`config.mk`:
```
export PLATFORM = asap7
export DESIGN_NAME = display_scan_mux
export DESIGN_NICKNAME = d
export VERILOG_FILES = /design/src/rtl/display_pkg.sv /design/src/rtl/tick_divider.sv /design/src/rtl/display_scan_mux.sv
export SDC_FILE = /design/constraint.sdc
export NUM_CORES = 1
export LEC_CHECK = 0
export BUFFER_PORTS_ARGS = -buffer_cell BUFx2_ASAP7_75t_R
export CAP_MARGIN = 20
export CORE_MARGIN = 0.5
export CORE_UTILIZATION = 41
export CORNER = BC
export DETAILED_ROUTE_END_ITERATION = 7
export GPL_TIMING_DRIVEN = 0
export PLACE_DENSITY = 0.61
export SLEW_MARGIN = 40
export SYNTH_ARGS = -nofsm -noshare
export SYNTH_HDL_FRONTEND = slang
export SYNTH_SLANG_ARGS = --single-unit
```
`constraint.sdc`:
```
# times in ps, capacitances in fF
create_clock -name clk -period 455 [get_ports clk]
set_clock_uncertainty 5 [all_clocks]
set_input_delay 45.5 -clock clk [delete_from_list [all_inputs] [get_ports clk]]
set_output_delay 45.5 -clock clk [all_outputs]
set_load 2 [all_outputs]
```
`src/rtl/display_pkg.sv`:
```
// Shared helpers and default constants for the multiplexed display scan path.
package display_pkg;

    localparam int REFRESH_DIV_DEFAULT  = 100000;
    localparam int BLINK_FRAMES_DEFAULT = 64;

    function automatic int clog2(input int n);
        int r;
        r = 0;
        while ((1 << r) < n) r++;
        return r;
    endfunction

    // Counter/index width that never collapses to zero bits.
    function automatic int idx_width(input int n);
        return (clog2(n) < 1) ? 1 : clog2(n);
    endfunction

endpackage

```
`src/rtl/tick_divider.sv`:
```
// Free-running modulo-N counter; tick is high during the last count of each period.
module tick_divider
    import display_pkg::*;
#(
    parameter int N = REFRESH_DIV_DEFAULT
) (
    input  logic clk,
    input  logic rst,
    output logic tick
);

    localparam int W = idx_width(N);
    localparam logic [W-1:0] LAST = W'(N - 1);

    logic [W-1:0] count;

    assign tick = (count == LAST);

    // NOTE: sequential state uses non-blocking assignments so every flop samples pre-edge values.
    always_ff @(posedge clk or posedge rst) begin
        if (rst)       count <= '0;
        else if (tick) count <= '0;
        else           count <= count + 1'b1;
    end

endmodule

```
`src/rtl/display_scan_mux.sv`:
```
// Time-multiplexed digit selector: scans NUM_DIGITS digits from one of two sources,
// switching source only at frame boundaries, with per-digit blink and global blank.
module display_scan_mux
    import display_pkg::*;
#(
    parameter  int NUM_DIGITS   = 4,
    parameter  int DIGIT_W      = 4,
    parameter  int REFRESH_DIV  = REFRESH_DIV_DEFAULT,
    parameter  int BLINK_FRAMES = BLINK_FRAMES_DEFAULT,
    localparam int IDX_W        = idx_width(NUM_DIGITS)
) (
    input  logic                          clk,
    input  logic                          rst,
    input  logic [NUM_DIGITS*DIGIT_W-1:0] src0,
    input  logic [NUM_DIGITS*DIGIT_W-1:0] src1,
    input  logic                          src_sel,
    input  logic                          blink_en,
    input  logic [NUM_DIGITS-1:0]         blink_mask,
    input  logic                          blank,
    output logic [DIGIT_W-1:0]            digit_val,
    output logic [NUM_DIGITS-1:0]         an_n,
    output logic [IDX_W-1:0]              digit_idx,
    output logic                          frame_start
);

    localparam int BC_W = idx_width(BLINK_FRAMES);
    localparam logic [IDX_W-1:0] LAST_IDX   = IDX_W'(NUM_DIGITS - 1);
    localparam logic [BC_W-1:0]  LAST_BLINK = BC_W'(BLINK_FRAMES - 1);

    logic                          tick;
    logic                          frame_end;
    logic                          active_sel;
    logic                          sel_next;
    logic                          blink_phase;
    logic                          phase_next;
    logic [BC_W-1:0]               blink_cnt;
    logic [BC_W-1:0]               cnt_next;
    logic [IDX_W-1:0]              idx_next;
    logic [NUM_DIGITS*DIGIT_W-1:0] src_word;
    logic [DIGIT_W-1:0]            slice_val;
    logic [NUM_DIGITS-1:0]         an_next;

    tick_divider #(.N(REFRESH_DIV)) u_prescaler (
        .clk  (clk),
        .rst  (rst),
        .tick (tick)
    );

    // NOTE: every always_comb output gets a default first so no path can infer a latch.
    always_comb begin
        frame_end  = tick && (digit_idx == LAST_IDX);
        idx_next   = digit_idx;
        sel_next   = active_sel;
        phase_next = blink_phase;
        cnt_next   = blink_cnt;
        an_next    = '1;

        if (tick) idx_next = (digit_idx == LAST_IDX) ? '0 : digit_idx + 1'b1;

        if (frame_end) begin
            sel_next = src_sel;
            if (blink_cnt == LAST_BLINK) begin
                cnt_next   = '0;
                phase_next = ~blink_phase;
            end else begin
                cnt_next = blink_cnt + 1'b1;
            end
        end

        src_word  = sel_next ? src1 : src0;
        slice_val = src_word[int'(idx_next)*DIGIT_W +: DIGIT_W];

        // Anodes track the post-edge index so blank/blink land with one cycle of latency.
        if (!(blank || (blink_en && blink_mask[idx_next] && phase_next)))
            an_next = ~(NUM_DIGITS'(1) << idx_next);
    end

    always_ff @(posedge clk or posedge rst) begin
        if (rst) begin
            digit_idx   <= LAST_IDX;
            active_sel  <= 1'b0;
            blink_phase <= 1'b0;
            blink_cnt   <= '0;
            digit_val   <= '0;
            an_n        <= '1;
            frame_start <= 1'b0;
        end else begin
            digit_idx   <= idx_next;
            active_sel  <= sel_next;
            blink_phase <= phase_next;
            blink_cnt   <= cnt_next;
            an_n        <= an_next;
            frame_start <= frame_end;
            if (tick) digit_val <= slice_val;
        end
    end

endmodule
```
After elaboration in Yosys (flattened, before gate mapping)
Cells that the tools add are included.
- $add $sub $neg: 3
- muxes and demuxes: 11
- eq/ne operators: 3
- reduce and logical (&&, ||, !) cells: 4
- order comparisons: 1
- bitwise logic cells: 2
- shift-type cells: 2
- operators by type and width (kind ; count):
    $add A17 B1 Y17 const B ; 1
    $eq A17 B17 Y1 const B ; 1
    $mux W17 ; 1
    $mux W16 ; 1
    $shiftx A16 B5 Y4 ; 1
    $add A6 B1 Y6 const B ; 1
    $eq A6 B6 Y1 const B ; 1
    $mux W6 ; 1
    $mux W1 ; 4
    $mux W2 ; 2
    $mux W4 ; 1
    $not A4 Y4 ; 1
    $shl A1 B2 Y4 const A ; 1
    $logic_and A1 B1 Y1 ; 3
    $lt A2 B3 Y1 const B ; 1
    $add A2 B1 Y2 const B ; 1
    $bmux W1 S2 ; 1
    $eq A2 B2 Y1 const B ; 1
    $logic_or A1 B1 Y1 ; 1
    $not A1 Y1 ; 1
- output and inout port bits: 11
- logic and storage cells: 34
- bits of input ports: 41
- register bits after elaboration: 36

Logic depth before layout (Yosys ltp)
Gate-level depths: netlist of the first run.
- depth in word-level cells: 9
- gate-level depth with buffers: 9
- depth with buffers taken out: 8

Cells and area by module
A second synthesis of the first run with hierarchy kept.
- cell total of the unflattened synthesis: 203
- area, all modules: 29.904 µm²
- modules (own cells, without submodules) (module ; area an instance (µm²) ; cells an instance ; times used ; sequential area each (µm²)):
    display_scan_mux ; 18.006 ; 132 ; 1 ; 7.203
    tick_divider ; 11.897 ; 71 ; 1 ; 6.444

Least setup slack after synthesis of the first run
Ideal clock, no wire load.
- path type: flip-flop to flip-flop
- start: reg u_prescaler.count[0]
- end: reg u_prescaler.count[16]
- buffers on the path: 1
- slack: 157.0 ps
- arrival: 278.3 ps
- cell stages (with the launch flop): 9
- setup time: 14.6 ps
- clock period less this slack: 298.0 ps
- data required time: 435.4 ps
- path through: DFFASRHQNx1 OR5x1 BUFx6f OR4x1 OR3x1 OR4x1 OR4x1 XOR2x2 AND2x2
- cells in the longest elaborated chain, start to end: 2
- elaborated cells on any way between the ends: 3
- those cells by class: add/sub (1); eq/ne (1); mux (1)
- ends and longest elaborated chain (what ; line ; RTL):
    start, declared ; tick_divider.sv:15 ; logic [W-1:0] count;
    start signal, assigned ; tick_divider.sv:23 ; else count <= count + 1'b1;
    $add A17 B1 Y17 / $eq A17 B17 Y1 (equally long branches) ; tick_divider.sv:23, tick_divider.sv:17 ;
    $mux W17 * ; tick_divider.sv:22 ; else if (tick) count <= '0;
Mark *: on every way between the ends. The rest lies on a longest branch, timed or not.
A chain may end at the register's enable or synchronous reset.

Final worst setup path of the first run
Ends and elaborated chain as after synthesis.

==> key figures, run 1 <==
Power
  – Power Dens Cells: 4230 nW/um^2
  – Maximum VDD drop: 0.00150 V
  – Total power: 163 uW
  – Leakage: 0.0191 uW

Placed design
  – Global placer's final weighted congestion: 0.524
  – HPWL Detailed: 444 microns
  – Number of port buffers: 51

Clock tree
  – CTS max path bufs: 2
  – Clk pin slew, worst setup/hold paths: 23 ps
  – CTS Buf Count: 5
  – H-tree depth: 2
  – CTS Sinks: 36
  – CTS tree: done
  – Clock insertion delay at the later pin of the skew report: 38 ps
  – Root buffer cell: BUFx2
  – Setup Fix Bufs, Post-CTS: 0
  – # hold bufs at CTS: 0
  – Cts repair resizes: 0

Floorplanning
  – Full die area: 93.1 sq um
  – Core area: 71.9 sq um
  – Top Ports: 52
  – Die height: 9.65 microns
  – Initial Util: 42.7%
  – Die X: 9.65 microns
  – Num rows: 31

Cells and area
  – Area delta synth->final: 25.4%
  – Nets: 334
  – Fillers: 420
  – Post-layout util: 53.5%
  – Ant diodes: 0
  – Layout cell share with drive strength beyond 1: 38.9%

Routing
  – Vias per cell: 6.31
  – ANT nets after route: 0
  – WL per Instance: 1.61 microns
  – Number of DRC markers in iteration 0: 59
  – Routed via count: 2241
  – DRT Wirelength: 571 microns
  – DRT Pass-1 Iters: 2
  – Drt drc: 0

Critical path
  – CP Cell Sequence: OR5x1 > BUFx6f > OR4x1 > OR3x1 > OR4x1 > OR4x1 > XOR2x2 > AND2x2
  – Worst path required time: 475 ps
  – R2R Path End: u_prescaler.count[16]$_DFF_PP0_
  – Crit Path Max Fanout: 10
  – CP Launch Point: u_prescaler.count[0]$_DFF_PP0_
  – Worst path slowest cell: DFFASRHQNx1
  – CP endpoint: u_prescaler.count[16]$_DFF_PP0_
  – Crit path largest cell delay: 59 ps
  – Crit start category: flop
  – Crit path DAT: 334 ps
  – Reg2Reg Depth: 8
  – Worst flop-to-flop path startpoint: u_prescaler.count[0]$_DFF_PP0_
  – Register-to-Register Setup Slack: 141 ps
  – Cell with the most instances on the worst path: OR4x1
  – Crit path kind: reg -> reg
  – CP Capture Type: flop

Global route
  – Gr ovfl total: 0
  – Global Route Usage Sum: 8.16%
  – Vias in the first global route: 2020
  – First-pass GRT wire length: 926 microns
  – Largest net degree at the start of global routing: 37

Synthesis
  – FF+latch count, synth: 36
  – Top-area cell type share of the netlist area: 44.5%
  – Syn Inst Count: 200
  – Syn. warnings: 1
  – Synth Cell Area: 30.7 sq um
  – Register area share after synthesis: 44.5%
  – Cell variety after synth: 33
  – Ys async rst share: 100%
  – Most used DFF post-synth: DFFASRHQNx1
  – Cell taking the most area after synthesis: DFFASRHQNx1
  – Ranking of synthesized cells by area: DFFASRHQNx1 44%, XOR2x2 7.8%, AND3x1 5.1%
  – Syn_area_per_cell: 0.153 sq um

Timing
  – Setup violations, final: 0
  – Post-layout min period: 314 ps
  – Slew margin rel.: 61.7%
  – Final Max Tran Viols: 0
  – Worst slew pin tran: 123 ps
  – Tcrit/Tclk final: 68.9%
  – Unrepaired setup endpoints after global routing: false
  – Setup TNS: 0 ps
  – Final Hold Vio Count: 0
  – Upper clock frequency limit: 3190 MHz

Min path
  – Hold WC Path Type: in -> reg

Job
  – Max-cap viol count: 0

Outcome
  – Outcome: complete, no violations
## report_power, final
part | leakage (uW) | switching [uW] | internal, uW | total (uW)
clock | 0.000522 | 37.4 | 34.5 | 71.9
combinational | 0.0147 | 8.84 | 8.59 | 17.4
sequential | 0.00386 | 0.0472 | 73.3 | 73.3
## layer usage
layer	vias to the layer above	wire (microns)	global-route usage (%)	part of all wire [%]
M1	858	-	-	-
M2	1246	241	19.2	42
M3	110	271	15.7	47
M4	27	42	2.77	7.4
M5	0	16	2.31	2.8
M6	0	0	0	0
M7	-	0	0	0
## kinds of logic (layout without fill, tap and decap cells)
logic type,Yosys count,count (layout),synth area share [%]
compound gates,45,45,17.6
xor+xnor,19,19,9.93
other cells,1,36,0.143
buf+inv,25,83,4.71
simple gates,74,74,23.1
flops,36,36,44.5
## placed cells by master, fill, tap and decap left out, types with 4 or more instances in the layout
cell type / count
BUFx2: 61
NAND2x1: 8
OR4x1: 11
AND3x1: 18
OR3x1: 12
NOR2x1: 5
TIEHIx1: 36
OAI21x1: 6
OA211x2: 4
XNOR2x2: 4
XOR2x2: 15
AO221x1: 6
AND2x2: 10
OA21x2: 8
DFFASRHQNx1: 36
AO21x1: 12
INVx1: 16
## per-stage QoR
step / hold WS (ps) / std cells / setup slack [ps] / cell area, sq um
2_1_floorplan: 37.0 / 235 / 157 / 32.2
3_3_place_gp: 40.3 / 348 / 146 / 37.7
3_5_place_dp: 40.4 / 348 / 145 / 37.7
4_1_cts: 14.5 / 355 / 141 / 38.5
5_1_grt: 13.7 / 355 / 135 / 38.5
6_report: 14.8 / 355 / 141 / 38.5
## state kept, by name (all words and copies together), names as in the netlist
register / flops
u_prescaler.count: 17
blink_cnt: 6
an_n: 4
digit_val: 4
digit_idx: 2
active_sel: 1
blink_phase: 1
frame_start: 1
## worst max-delay path: cells and delay by family (launching register included)
family	cells	cell delay (ps)
xor+xnor	1	25
buf+inv	1	18
simple gates	6	192
flops	1	59
## layout make-up
cell class | count | area (sq um) | share of cell area (%)
buffer | 7 | 0.598 | 1.55
clock buffer | 7 | 0.714 | 1.86
inverter | 18 | 0.860 | 2.24
multi-input combinational | 138 | 15.5 | 40.4
sequential | 36 | 13.6 | 35.5
tap | 62 | 1.81 | 4.70
tie | 36 | 1.57 | 4.09
timing repair buffer | 51 | 3.72 | 9.67
## how the worst min path moves through the flow
stage	cells past startpoint	end	startpoint	slack [ps]
2_1_floorplan	0	u_prescaler.count[0]$_DFF_PP0_	u_prescaler.count[0]$_DFF_PP0_	37
3_3_place_gp	0	u_prescaler.count[0]$_DFF_PP0_	u_prescaler.count[0]$_DFF_PP0_	40
3_5_place_dp	0	u_prescaler.count[0]$_DFF_PP0_	u_prescaler.count[0]$_DFF_PP0_	40
4_1_cts	3	an_n[0]$_DFF_PP1_	blank	14
5_1_grt	3	an_n[0]$_DFF_PP1_	blank	14
6_report	3	an_n[0]$_DFF_PP1_	blank	15
## synthesized netlist by cell type, types with 5 or more instances
| cell type | n |
|---|---|
| DFFASRHQNx1 | 36 |
| NAND2x1 | 8 |
| AO221x1 | 6 |
| OR4x1 | 11 |
| OR3x1 | 12 |
| BUFx2 | 5 |
| XOR2x2 | 15 |
| OAI21x1 | 6 |
| NOR2x1 | 5 |
| AO21x1 | 12 |
| AND3x1 | 18 |
| OA21x2 | 8 |
| INVx1 | 17 |
| AND2x2 | 10 |
Power figures use the tool's default switching activity.
==> inputs of run 2 (changes only) <==
- PLACE_DENSITY: 0.61 -> 0.64
- clock period: 455 -> 280 ps (I/O delays scaled with it)
==> run 2 against run 1 <==
Final cell count is 6.2% higher; register-to-register slack worse by 140 ps; largest power group unchanged; total power is 61% higher; first-iteration DRC count is 46% lower; critical path depth is 1 higher; sequential power is 62% higher; critical endpoint is now u_prescaler.count[15]$_DFF_PP0_; combinational power is 66% higher; worst hold slack worse by 5.6 ps; fmax is 14% higher; largest cell class unchanged; wire length is 8.8% higher; final area is 5.2% higher.
==> key figures, run 2 (synthesis gave the netlist of run 1 again) <==
Timing
  – Unrepaired setup endpoints after global routing: false
  – Post-layout min period: 274 ps (-39.3 ps)
  – Final Max Tran Viols: 0 (unchanged)
  – Tcrit/Tclk final: 98.0% (+29 points)
  – Worst slew pin tran: 123 ps (+0.555 ps)
  – Worst hold slack: 9.18 ps (-5.62 ps)
  – Slew margin rel.: 61.5% (-0.17 points)
  – Upper clock frequency limit: 3650 MHz (+14%)
  – Setup violations, final: 0 (unchanged)
  – Final Hold Vio Count: 0 (unchanged)

Power
  – Maximum VDD drop: 0.00239 V (+60%)
  – Leakage: 0.0224 uW (+17%)
  – Combinational power share: 11.0% (+0.3 points)
  – Psw: 76.4 uW (+65%)
  – Share of total power in sequential cells: 45.4% (+0.3 points)
  – Power share of the clock group: 43.6% (-0.6 points)
  – Switching share of power: 29.1% (+0.66 points)
  – Internal: 186 uW (+60%)
  – Power Dens Cells: 6490 nW/um^2 (+53%)

Placed design
  – HPWL Detailed: 448 microns (+0.72%)
  – Number of port buffers: 51 (unchanged)
  – # placed instances: 348 (unchanged)
  – Global placer's final weighted congestion: 0.548 (+4.6%)

Critical path
  – Cell with the most instances on the worst path: OR4x1
  – Worst path slowest cell: DFFASRHQNx1
  – Crit path DAT: 295 ps (-39 ps)
  – Crit start category: flop
  – Crit Path Max Fanout: 10 (unchanged)
  – CP Cell Sequence: OR5x1 > BUFx6f > OR4x1 > OR3x2 > OR4x1 > BUFx3 > NOR3x1 > XNOR2x2 > AND2x2
  – Worst path required time: 300 ps (-175 ps)
  – Crit path largest cell delay: 49 ps (-10 ps)
  – Crit path kind: reg -> reg
  – CP Launch Point: u_prescaler.count[4]$_DFF_PP0_
  – CP Capture Type: flop
  – Worst flop-to-flop path startpoint: u_prescaler.count[4]$_DFF_PP0_

Routing
  – Drt drc: 0 (unchanged)
  – DRT Wirelength: 621 microns (+8.8%)
  – Number of DRC markers in iteration 0: 32 (-46%)
  – ANT nets after route: 0 (unchanged)
  – Routed via count: 2370 (+5.8%)
  – WL per Instance: 1.65 microns (+2.4%)
  – Vias per cell: 6.29 (-0.42%)
  – DRT Pass-1 Iters: 3 (+1)

Cells and area
  – Biggest register: u_prescaler.count
  – Largest regs: u_prescaler.count (17), blink_cnt (6)
  – Most common cell after layout, fill and taps aside: BUFx2
  – Nets: 356 (+6.6%)
  – Max FFs per register: 17 (unchanged)
  – Layout cell share with drive strength beyond 1: 44.4% (+5.5 points)
  – Most frequent cells in the layout: 63 x BUFx2, 36 x DFFASRHQNx1, 36 x TIEHIx1
  – Layout Cells excl Fill: 377 (+6.2%)
  – Fillers: 409 (-2.6%)
  – Area delta synth->final: 31.8%
  – Ant diodes: 0 (unchanged)

Clock tree
  – CTS tree: done
  – Clock insertion delay at the later pin of the skew report: 38 ps (about the same)
  – H-tree depth: 2 (unchanged)
  – CTS max path bufs: 2 (unchanged)
  – CTS Buf Count: 5 (unchanged)
  – Clk pin slew, worst setup/hold paths: 23 ps (about the same)
  – Root buffer cell: BUFx2
  – CTS Sinks: 36 (unchanged)

Min path
  – Hold WC Path Type: in -> async

Global route
  – First-pass GRT wire length: 1.02 mm (+10%)
  – Global Route Usage Sum: 8.90% (+0.74 points)
  – Gr ovfl total: 0 (unchanged)
  – Vias in the first global route: 2332 (+15%)
  – Largest net degree at the start of global routing: 37 (unchanged)

Floorplanning
  – Die height: 9.65 microns (unchanged)
  – Core area: 71.9 sq um (unchanged)
  – Num rows: 31 (unchanged)
  – Top Ports: 52 (unchanged)
  – Initial Util: 42.7% (unchanged)
  – Full die area: 93.1 sq um (unchanged)
  – Die X: 9.65 microns (unchanged)

Job
  – Max-cap viol count: 0 (unchanged)

Outcome
  – Outcome: complete, no violations
run 2: worst paths after layout:
check / endpoint / slack, ps / depth (start not counted)
setup reg to reg: u_prescaler.count[15]$_DFF_PP0_ / 6 / 9
min in group clk: an_n[0]$_DFF_PP1_ / 10 / 4
setup / recovery: u_prescaler.count[15]$_DFF_PP0_ / 6 / 9
max in group asynchronous: an_n[2]$_DFF_PP1_ / 210 / 2
hold reg to reg: u_prescaler.count[0]$_DFF_PP0_ / 42 / 1
hold / removal: u_prescaler.count[6]$_DFF_PP0_ / 9 / 2
run 2: layer usage:
layer	GRT usage (%)	vias up	wire length [microns]
M7	0	-	0
M6	0	0	0
M5	3.97	0	38
M4	2.00	48	44
M3	18.1	124	308
M2	19.5	1296	230
M1	-	902	-
run 2: worst max-delay path: cells and delay by family (launching register included):
| family | cells | cell delay, ps |
|---|---|---|
| XOR/XNOR | 1 | 24 |
| buffers and inverters | 2 | 35 |
| flip-flops | 1 | 49 |
| AND/OR/NAND/NOR | 6 | 148 |
run 2: what timing repair did:
| action | in CTS | in global routing |
|---|---|---|
| hold buffers | 1 | 0 |
| hold endpoints to repair | 1 | 0 |
| gates resized for setup | 1 | 2 |
| endpoints found under the setup margin | 8 | 4 |
| pin swaps | 5 | 5 |
| setup buffers | 16 | 5 |
run 2: final cells by class:
| type | instances | area (sq um) | area share, % |
|---|---|---|---|
| timing repair buffer | 73 | 5.69 | 14.1 |
| buffer | 7 | 0.598 | 1.48 |
| multi-input combinational | 138 | 15.6 | 38.6 |
| tie | 36 | 1.57 | 3.89 |
| inverter | 18 | 0.860 | 2.13 |
| sequential | 36 | 13.6 | 33.7 |
| tap | 62 | 1.81 | 4.47 |
| clock buffer | 7 | 0.671 | 1.66 |
run 2: metrics by stage:
stage / setup WS [ps] / instance area [sq um] / setup TNS, ps / utilization [%] / total power (uW)
floorplan: -13.2 / 32.2 / -13.8 / - / 137
global placement: -23.5 / 37.7 / -74.3 / 52.5 / 152
detailed placement: -23.7 / 37.8 / -77.0 / 52.5 / 152
CTS: 0.0136 / 40.0 / 0 / 55.6 / 265
global route: 0.179 / 40.4 / 0 / 56.3 / 272
finish: 5.67 / 40.4 / 0 / 56.3 / 262
run 2: power by group through the flow:
stage | logic [uW] | registers (uW) | clock network [uW]
2_1_floorplan | 13.9 | 123 | 0
3_3_place_gp | 28.2 | 123 | 0
3_5_place_dp | 28.4 | 123 | 0
4_1_cts | 28.8 | 119 | 117
5_1_grt | 30.4 | 119 | 122
6_report | 28.8 | 119 | 114
